==> config.mk <==
export PLATFORM = ihp-sg13g2
export DESIGN_NAME = simd_acc_array_flat
export DESIGN_NICKNAME = d
export VERILOG_FILES = /design/src/rtl/simd_acc_array_if.sv /design/src/rtl/simd_acc_array.sv /design/src/flat_wrapper.sv
export SDC_FILE = /design/constraint.sdc
export NUM_CORES = 1
export LEC_CHECK = 0
export BUFFER_PORTS_ARGS = -buffer_cell sg13g2_buf_2
export CAP_MARGIN = 20
export CORE_ASPECT_RATIO = 0.5
export CORE_MARGIN = 25
export CORE_UTILIZATION = 55
export DETAILED_ROUTE_END_ITERATION = 6
export PLACE_DENSITY = 0.85
export SYNTH_ARGS = -nofsm -noshare
export SYNTH_HDL_FRONTEND = slang
export SYNTH_SLANG_ARGS = --single-unit
==> constraint.sdc <==
create_clock -name clk -period 2 [get_ports clk]
set_clock_uncertainty 0.15 [all_clocks]
set_input_delay 0.3 -clock clk [delete_from_list [all_inputs] [get_ports clk]]
set_output_delay 0.3 -clock clk [all_outputs]
set_load 0.005 [all_outputs]
==> src/rtl/simd_acc_array_if.sv <==
// Stream bundle for simd_acc_array: a beat input channel and a held-result output channel.
interface simd_acc_array_if #(
    parameter int LANES = 4,
    parameter int IN_W  = 8,
    parameter int ACC_W = 10
);
    logic                     in_valid;
    logic                     in_ready;
    logic                     in_last;
    logic [LANES*IN_W-1:0]    data_in;
    logic                     out_valid;
    logic                     out_ready;
    logic [LANES*ACC_W-1:0]   data_out;
    logic [LANES-1:0]         out_ovf;

    modport master (
        output in_valid, in_last, data_in, out_ready,
        input  in_ready, out_valid, data_out, out_ovf
    );

    modport slave (
        input  in_valid, in_last, data_in, out_ready,
        output in_ready, out_valid, data_out, out_ovf
    );
endinterface

==> src/rtl/simd_acc_array.sv <==
// LANES-wide signed accumulator: sums a batch of beats per lane (wrap or saturate),
// then holds the result and per-lane overflow flags until the consumer accepts it.
//
// state | meaning
// ACC   | accepting beats, in_ready=1
// HOLD  | result presented, out_valid=1, waiting for out_ready
module simd_acc_array #(
    parameter int LANES = 4,
    parameter int IN_W  = 8,
    parameter int ACC_W = 10,
    parameter int CNT_W = 4
) (
    input  logic             clk,
    input  logic             reset,
    input  logic             sat_en,
    input  logic [CNT_W-1:0] acc_len,
    simd_acc_array_if.slave  bus
);
    localparam logic signed [ACC_W-1:0] ACC_MAX = {1'b0, {(ACC_W-1){1'b1}}};
    localparam logic signed [ACC_W-1:0] ACC_MIN = {1'b1, {(ACC_W-1){1'b0}}};

    typedef enum logic {
        ACC  = 1'b0,
        HOLD = 1'b1
    } state_t;

    state_t state_q, state_d;

    logic signed [ACC_W-1:0]  acc_q [LANES];
    logic [LANES-1:0]         ovf_q;
    logic [CNT_W-1:0]         beats_left;
    logic                     first_q;
    logic                     sat_q;

    logic                     accept;
    logic                     out_hs;
    logic                     last_beat;
    logic [CNT_W-1:0]         len_eff;
    logic [LANES*ACC_W-1:0]   acc_first;
    logic [LANES*ACC_W-1:0]   acc_next;
    logic [LANES-1:0]         lane_ovf;

    assign accept  = bus.in_valid && (state_q == ACC);
    assign out_hs  = bus.out_ready && (state_q == HOLD);
    assign len_eff = (acc_len == '0) ? CNT_W'(1) : acc_len;

    // Down-counter of beats still owed; terminal count (or in_last) closes the batch.
    assign last_beat = accept && (bus.in_last ||
                       (first_q ? (len_eff == CNT_W'(1)) : (beats_left == CNT_W'(1))));

    for (genvar i = 0; i < LANES; i++) begin : g_lane
        logic signed [IN_W-1:0] din;
        logic signed [ACC_W:0]  sum;

        assign din         = bus.data_in[i*IN_W +: IN_W];
        assign sum         = (ACC_W+1)'(acc_q[i]) + (ACC_W+1)'(din);
        assign lane_ovf[i] = sum[ACC_W] ^ sum[ACC_W-1];
        assign acc_first[i*ACC_W +: ACC_W] = ACC_W'(din);
        assign acc_next[i*ACC_W +: ACC_W]  = (lane_ovf[i] && sat_q) ?
                                             (sum[ACC_W] ? ACC_MIN : ACC_MAX) :
                                             sum[ACC_W-1:0];
        assign bus.data_out[i*ACC_W +: ACC_W] = acc_q[i];
    end

    assign bus.out_ovf = ovf_q;

    always_ff @(posedge clk or negedge reset) begin
        if (!reset) begin
            state_q <= ACC;
        end else begin
            state_q <= state_d;
        end
    end

    always_comb begin
        state_d       = state_q;
        bus.in_ready  = 1'b0;
        bus.out_valid = 1'b0;
        case (state_q)
            ACC: begin
                bus.in_ready = 1'b1;
                if (last_beat) state_d = HOLD;
            end
            HOLD: begin
                bus.out_valid = 1'b1;
                if (bus.out_ready) state_d = ACC;
            end
            default: state_d = ACC;
        endcase
    end

    always_ff @(posedge clk or negedge reset) begin
        if (!reset) begin
            for (int i = 0; i < LANES; i++) acc_q[i] <= '0;
            ovf_q      <= '0;
            beats_left <= '0;
            first_q    <= 1'b1;
            sat_q      <= 1'b0;
        end else if (out_hs) begin
            ovf_q      <= '0;
            beats_left <= '0;
            first_q    <= 1'b1;
        end else if (accept) begin
            first_q <= 1'b0;
            if (first_q) begin
                // Batch mode is frozen on the first beat; later sat_en/acc_len are ignored.
                sat_q      <= sat_en;
                beats_left <= len_eff - CNT_W'(1);
                for (int i = 0; i < LANES; i++) acc_q[i] <= acc_first[i*ACC_W +: ACC_W];
            end else begin
                beats_left <= beats_left - CNT_W'(1);
                ovf_q      <= ovf_q | lane_ovf;
                for (int i = 0; i < LANES; i++) acc_q[i] <= acc_next[i*ACC_W +: ACC_W];
            end
        end
    end
endmodule

==> src/flat_wrapper.sv <==
// flat-port wrapper written by rule: the top's interface ports become plain ports
module simd_acc_array_flat 
#(
    parameter int LANES = 4,
    parameter int IN_W  = 8,
    parameter int ACC_W = 10,
    parameter int CNT_W = 4
)
  (clk, reset, sat_en, acc_len, bus_in_valid, bus_in_last, bus_data_in, bus_out_ready, bus_in_ready, bus_out_valid, bus_data_out, bus_out_ovf);
  simd_acc_array_if #(.LANES(LANES), .IN_W(IN_W), .ACC_W(ACC_W)) bus_i ();
  input  logic clk;
  input  logic reset;
  input  logic sat_en;
  input  logic [CNT_W-1:0] acc_len;
  input wire logic [$bits(bus_i.in_valid)-1:0] bus_in_valid;
  input wire logic [$bits(bus_i.in_last)-1:0] bus_in_last;
  input wire logic [$bits(bus_i.data_in)-1:0] bus_data_in;
  input wire logic [$bits(bus_i.out_ready)-1:0] bus_out_ready;
  output wire logic [$bits(bus_i.in_ready)-1:0] bus_in_ready;
  output wire logic [$bits(bus_i.out_valid)-1:0] bus_out_valid;
  output wire logic [$bits(bus_i.data_out)-1:0] bus_data_out;
  output wire logic [$bits(bus_i.out_ovf)-1:0] bus_out_ovf;
  assign bus_i.in_valid = bus_in_valid;
  assign bus_i.in_last = bus_in_last;
  assign bus_i.data_in = bus_data_in;
  assign bus_i.out_ready = bus_out_ready;
  assign bus_in_ready = bus_i.in_ready;
  assign bus_out_valid = bus_i.out_valid;
  assign bus_data_out = bus_i.data_out;
  assign bus_out_ovf = bus_i.out_ovf;
  simd_acc_array #(.LANES(LANES), .IN_W(IN_W), .ACC_W(ACC_W), .CNT_W(CNT_W)) u_core (.clk(clk), .reset(reset), .sat_en(sat_en), .acc_len(acc_len), .bus(bus_i));
endmodule
==> results of run 1 <==
registers in the layout (all words and copies together), names as in the netlist:
signal,cells
u_core.state_q,1
u_core.bus.out_ovf,4
u_core.beats_left,4
u_core.bus.data_out,40
u_core.first_q,1
u_core.sat_q,1
worst max-delay path: cells and delay by family (launching register included):
family | cells | cell delay [ps]
buffers and inverters | 1 | 100
AND/OR/NAND/NOR | 2 | 360
AO/OA/AOI/OAI | 5 | 730
multiplexers | 1 | 160
flip-flops | 1 | 260
metal layers:
layer	global-route usage, %	part of all wire, %
Metal3	12.3	43
Metal5	0	0.44
Metal4	0.0840	4.1
Metal2	20.3	53
metrics by stage:
step	hold slack, ps	util [%]	instance area (sq um)	total power (W)
2_1_floorplan	119	-	8420	0.00448
3_3_place_gp	122	62.9	9120	0.00517
3_5_place_dp	131	62.9	9120	0.00527
4_1_cts	139	64.6	9360	0.00591
5_1_grt	139	64.8	9380	0.00638
6_report	144	64.8	9380	0.00593
layout by cell type (no fill, tap or decap), types with 4 or more instances in the layout:
cell type and n:
nand4_1 6, xor2_1 12, a21oi_1 36, a22oi_1 24, and2_1 15, buf_1 59, a21o_1 20, dfrbpq_1 51
xnor2_1 36, nor3_1 29, nor4_1 8, buf_8 10, nand2b_1 13, a221oi_1 24, and3_1 10, nand2_1 75
buf_2 93, nor2_1 43, o21ai_1 77, nor2b_1 9, nand3_1 20, inv_1 43, or2_1 10, or3_1 6
mux2_1 10, nand3b_1 4
area by class of cell:
type                       count  area (sq um)  area share, %
clock buffer                   9           212           2.26
clock inverter                 5          27.2          0.290
inverter                      40           221           2.36
multi-input combinational    502          5130           54.7
sequential                    51          2500           26.6
timing repair buffer         153          1300           13.8
logic make-up (layout without fill, tap and decap cells):
logic type / after synthesis / after routing
mux: 11 / 11
simple gates: 259 / 259
buf+inv: 92 / 207
xor+xnor: 48 / 48
compound gates: 184 / 184
flops: 51 / 51
power by group:
part,switching [W],internal (W)
logic,0.00155,0.00133
registers,0.000404,0.00203
clock network,0.000276,0.000339
total,0.00223,0.00370
how the worst max path moves through the flow:
stage | endpoint | slack [ps] | depth (start not counted)
floorplan | u_core.bus.data_out[18] | 170 | 10
global placement | u_core.bus.data_out[24] | 80 | 10
detailed placement | u_core.bus.data_out[18] | 20 | 10
CTS | u_core.bus.data_out[18] | 140 | 9
global route | u_core.bus.data_out[18] | 5 | 9
finish | u_core.bus.data_out[18] | 120 | 9
repair_timing:
action | in CTS | in global routing
setup buffers | 0 | 4
hold buffers | 0 | 0
setup endpoints to repair | 0 | 2
==> metrics, run 1 <==
status=complete, no violations; Crit path arrival time=1790 ps; Hold EP=u_core.bus.out_ovf[0]; htree depth=3; mux cell area share after synthesis=around 2.4%; Yosys warning count=1; dpl hpwl=between 10000 and 15000 um; Hold Crit Class=reg -> reg; main combinational cell family by area after synthesis=simple AND/OR/NAND/NOR gates; # resized after CTS=0; DR iter-0 viols=501; flops & latches, synth=slightly above 50; cts bufs inserted=9; IO Port Bufs=slightly below 90; Final GP Congestion=0.526; Worst Setup End Kind=register; count of max-cap constraint violations=0; distinct cell type count after synthesis=39; max-fanout violation count=0; Netlist Area Pre-Place=8420 sq um; antenna cells=0; max-slew violation count=0; Peak VDD IR=19.0 mV; cell depth of the worst flop-to-flop path=9; critical path required time=1910 ps; clk slew on worst S/H paths=~30 ps; Clock Latency Late Sink=180 ps; Compound-Gate Fraction of Synth Area=22.9%; via count=between 4000 and 5000; FF-to-FF End=u_core.bus.data_out[18]; reg2reg start=u_core.bus.data_out[10]; synth cell count leaders=77 x o21ai_1, 75 x nand2_1, 51 x dfrbpq_1, 43 x nor2_1, 38 x inv_1; Seq/Total Area, Yosys=around 30%; Die ar.=approximately 31000 sq um; most used cell, CP=a221oi_1; Global Route Usage Sum=between 7 and 8%; area share of and/or/nand/nor cells after synthesis=between 20% and 30%; DRC viols=0; largest net degree at the start of global routing=9; syn_area_per_cell=between 10 and 15 sq um; I/O pin cnt=88; post-synth top area cell=dfrbpq_1; unrepaired setup endpoints after global routing=no; pre-CTS setup slack=approximately 19 ps; Filler cells=approximately 790; Layout area overhead=11.5%; XOR/XNOR Fraction of Synth Area=~8.3%; num rows=22; initial antenna violation count=0; Setup Total Neg Slack=0 ps; Metal2 WL=9920 um; nets=approximately 800; Well Taps=0; CP max-delay cell=dfrbpq_1; WHS Path Cells=2; PwrDens=approximately 630 nW/um^2; Congestion Overflow GR=0; WS Path Type=reg -> reg; total clock sinks=51; slew margin rel.=between 80% and 90%; Final period util=~94%; LEAKAGE=roughly 360 nW; clock root cell=buf_8; r2r setup slk=between 100 and 150 ps; WL Metal3=roughly 8000 um; minimum clock period=about 1900 ps; Detail Route Metal4 WL=approximately 760 um; die extent in y=about 140 um; top cells by area, synth=dfrbpq_1 30%, o21ai_1 8.3%, nand2_1 6.5%; vias in the first global route=between 4000 and 5000; Vias/cell=around 6.5; die span in x=approximately 220 um; Slew @ Worst Pin=331 ps; setup violators final=0; # placed instances=around 740; Final Hold Fails=0; ratio of cells with drive above 1 in the final layout=between 15 and 20%; core area=about 14000 sq um; CTS tree=built; crit path from=u_core.bus.data_out[10]; CP startpoint kind=register; maximum root-to-sink buffer count=2; first-pass GRT wire length=roughly 30000 um; Synth Net Count=between 600 and 700; crit path max fanout=7; CP Cell Sequence=a21o_2 -> a221oi_1 -> or2_1 -> a221oi_1 -> a21oi_2 -> buf_1 -> mux2_1 -> a221oi_1 -> or4_1; most frequent cell after synthesis=o21ai_1; Final Non-Filler Cells=760; critical path's largest stage delay=260 ps; post-synthesis cell count=around 650; wire per inst=24.7 um; worst hold start=u_core.bus.out_ovf[0]; Initial Util=approximately three fifths; Main synth FF type=dfrbpq_1; maximum clock frequency=around 0.53 GHz; Synth top area share=between 20 and 30%; DRT Wirelength=between 15000 and 20000 um; Setup WS post-layout=approximately 120 ps; DRT Pass-1 Iters=5; Detail Route Antenna Nets=0
(Power assumes the default switching activity.)
==> inputs of run 2 (changes only) <==
Settings changed: REMOVE_ABC_BUFFERS set to 1.
Clock period 2 ns to 2.2 ns, I/O delays scaled along.
==> run 2 against run 1 <==
Net effect:
- non-clock buffer count shrank 11
- die area unchanged
- highest routed layer unchanged
- core utilization decreased by 0.70 points
==> metrics, run 2 (same netlist as run 1, synthesis figures left out) <==
Clock Latency Late Sink=180 ps (about the same); wire per inst=24.8 um (was 24.7 um); num rows=22 (unchanged); max reg flops=40 (unchanged); Global Route Usage Sum=7.88% (was 7.94%); # placed instances=735 (was 742); Layout area overhead=10.3% (was 11.5%); max-slew violation count=0 (unchanged); DRC viols=0 (unchanged); first-pass GRT wire length=29900 um (was 30000 um); Final Power=0.00534 W (was 0.00593 W); Crit path arrival time=1850 ps (was 1790 ps); count of max-cap constraint violations=0 (unchanged); slew margin rel.=87.6% (was 86.8%); Initial Util=58.1% (unchanged); Filler cells=821 (was 789); WL Metal3=8050 um (was 7980 um); Slew @ Worst Pin=312 ps (was 331 ps); maximum root-to-sink buffer count=2 (unchanged); setup violators final=0 (unchanged); # resized after CTS=0 (unchanged); Metal2 WL=9610 um (was 9920 um); antenna cells=0 (unchanged); register area=2500 sq um (unchanged); DRT Pass-1 Iters=5 (unchanged); PwrDens=575 nW/um^2 (was 632 nW/um^2); IO Port Bufs=87 (unchanged); Congestion Overflow GR=0 (unchanged); most frequent cells in the layout=90 x buf_2, 77 x o21ai_1, 75 x nand2_1 (was 93 x buf_2, 77 x o21ai_1, 75 x nand2_1); die extent in y=137 um (unchanged); Setup Fix Bufs, Post-CTS=0 (unchanged); hold buffers post-CTS=0 (unchanged); leading cell type in the layout, fill and taps excluded=buf_2 (unchanged); CP startpoint kind=register (unchanged); die span in x=225 um (unchanged); ratio of cells with drive above 1 in the final layout=15.1% (was 15.4%); DR iter-0 viols=394 (was 501); Detail Route Antenna Nets=0 (unchanged); minimum clock period=1970 ps (was 1880 ps); Hold Crit Class=reg -> reg (unchanged); crit path max fanout=8 (was 7); WS Path Type=reg -> reg (unchanged); htree depth=3 (unchanged); initial antenna violation count=0 (unchanged); core area=14500 sq um (unchanged); clock root cell=buf_8 (unchanged); LEAKAGE=366 nW (was 364 nW); Peak VDD IR=5.96 mV (was 19.0 mV); Final Non-Filler Cells=749 (was 760); unrepaired setup endpoints after global routing=no (unchanged); max-fanout violation count=0 (unchanged); dpl hpwl=14800 um (was 14700 um); cts bufs inserted=9 (unchanged); total clock sinks=51 (unchanged); CTS tree=built (unchanged); nets=788 (was 799); largest net degree at the start of global routing=9 (unchanged); Final Hold Fails=0 (unchanged); Well Taps=0 (unchanged); Detail Route Metal4 WL=909 um (was 762 um); placed cell area=9040 sq um (was 9120 sq um); via count=4915 (was 4967); Final period util=89.4% (was 93.8%); Vias/cell=6.56 (was 6.54); Multi-input gate area=5130 sq um (unchanged); Setup Total Neg Slack=0 ps (unchanged); maximum clock frequency=0.508 GHz (was 0.533 GHz); clk slew on worst S/H paths=30 ps (about the same); post-layout util=64.1% (was 64.8%); DRT Wirelength=18600 um (was 18700 um); Final GP Congestion=0.506 (was 0.526); status=complete, no violations (unchanged); Worst Setup End Kind=register (unchanged); critical path required time=2080 ps (was 1910 ps); design area=9280 sq um (was 9380 sq um); vias in the first global route=4783 (was 4861); Die ar.=30900 sq um (unchanged); I/O pin cnt=88 (unchanged)
run 2: cell types whose count changed in the layout (fill, tap and decap cells not counted), sizes merged:
cell / previous run / this run
buf: 162 / 151
run 2: cell type report:
type / instances / share of cell area [%]
inverters: 40 / 2.38
clock inverters: 5 / 0.293
flip-flops and latches: 51 / 26.9
clock buffers: 9 / 2.29
multi-input cells: 502 / 55.3
repair buffers: 142 / 12.9
run 2: metrics by stage:
stage | hold WS [ps] | worst slack [ps]
4_1_cts | 163 | 250
6_report | 161 | 233
2_1_floorplan | 119 | 88.8
3_5_place_dp | 154 | 119
3_3_place_gp | 147 | 186
5_1_grt | 182 | 66.9
run 2: power by group:
group	switching [W]	total [W]	internal, W
Combinational	0.00139	0.00257	0.00118
Clock	0.000240	0.000548	0.000308
Sequential	0.000376	0.00222	0.00184
run 2: critical path, cell delays in order, from the launching register on:
cell	delay, ps
dfrbpq_1	230
a21o_2	150
a221oi_1	100
or2_1	140
a221oi_1	290
a21oi_2	240
o21ai_1	270
nor2_2	120
a221oi_1	140
run 2: layer usage:
layer	track usage, %	part of all wire (%)	vias up
Metal1	-	-	2487
Metal2	20.5	52	2216
Metal3	11.8	43	210
Metal4	0.196	4.9	2
Metal5	0	0.065	-
run 2: path summary, 6_finish.rpt:
path                            cells after the start                    start  slack [ps]                 endpoint
worst min-delay path                                2     u_core.beats_left[2]         160     u_core.beats_left[2]
worst max-delay path                                8  u_core.bus.data_out[10]         230  u_core.bus.data_out[12]
worst max register to register                      8  u_core.bus.data_out[10]         230  u_core.bus.data_out[12]
max in group asynchronous                           4                    reset        1080  u_core.bus.data_out[14]
min in group asynchronous                           1                    reset         230  u_core.bus.data_out[34]
worst min register to register                      2     u_core.beats_left[2]         160     u_core.beats_left[2]
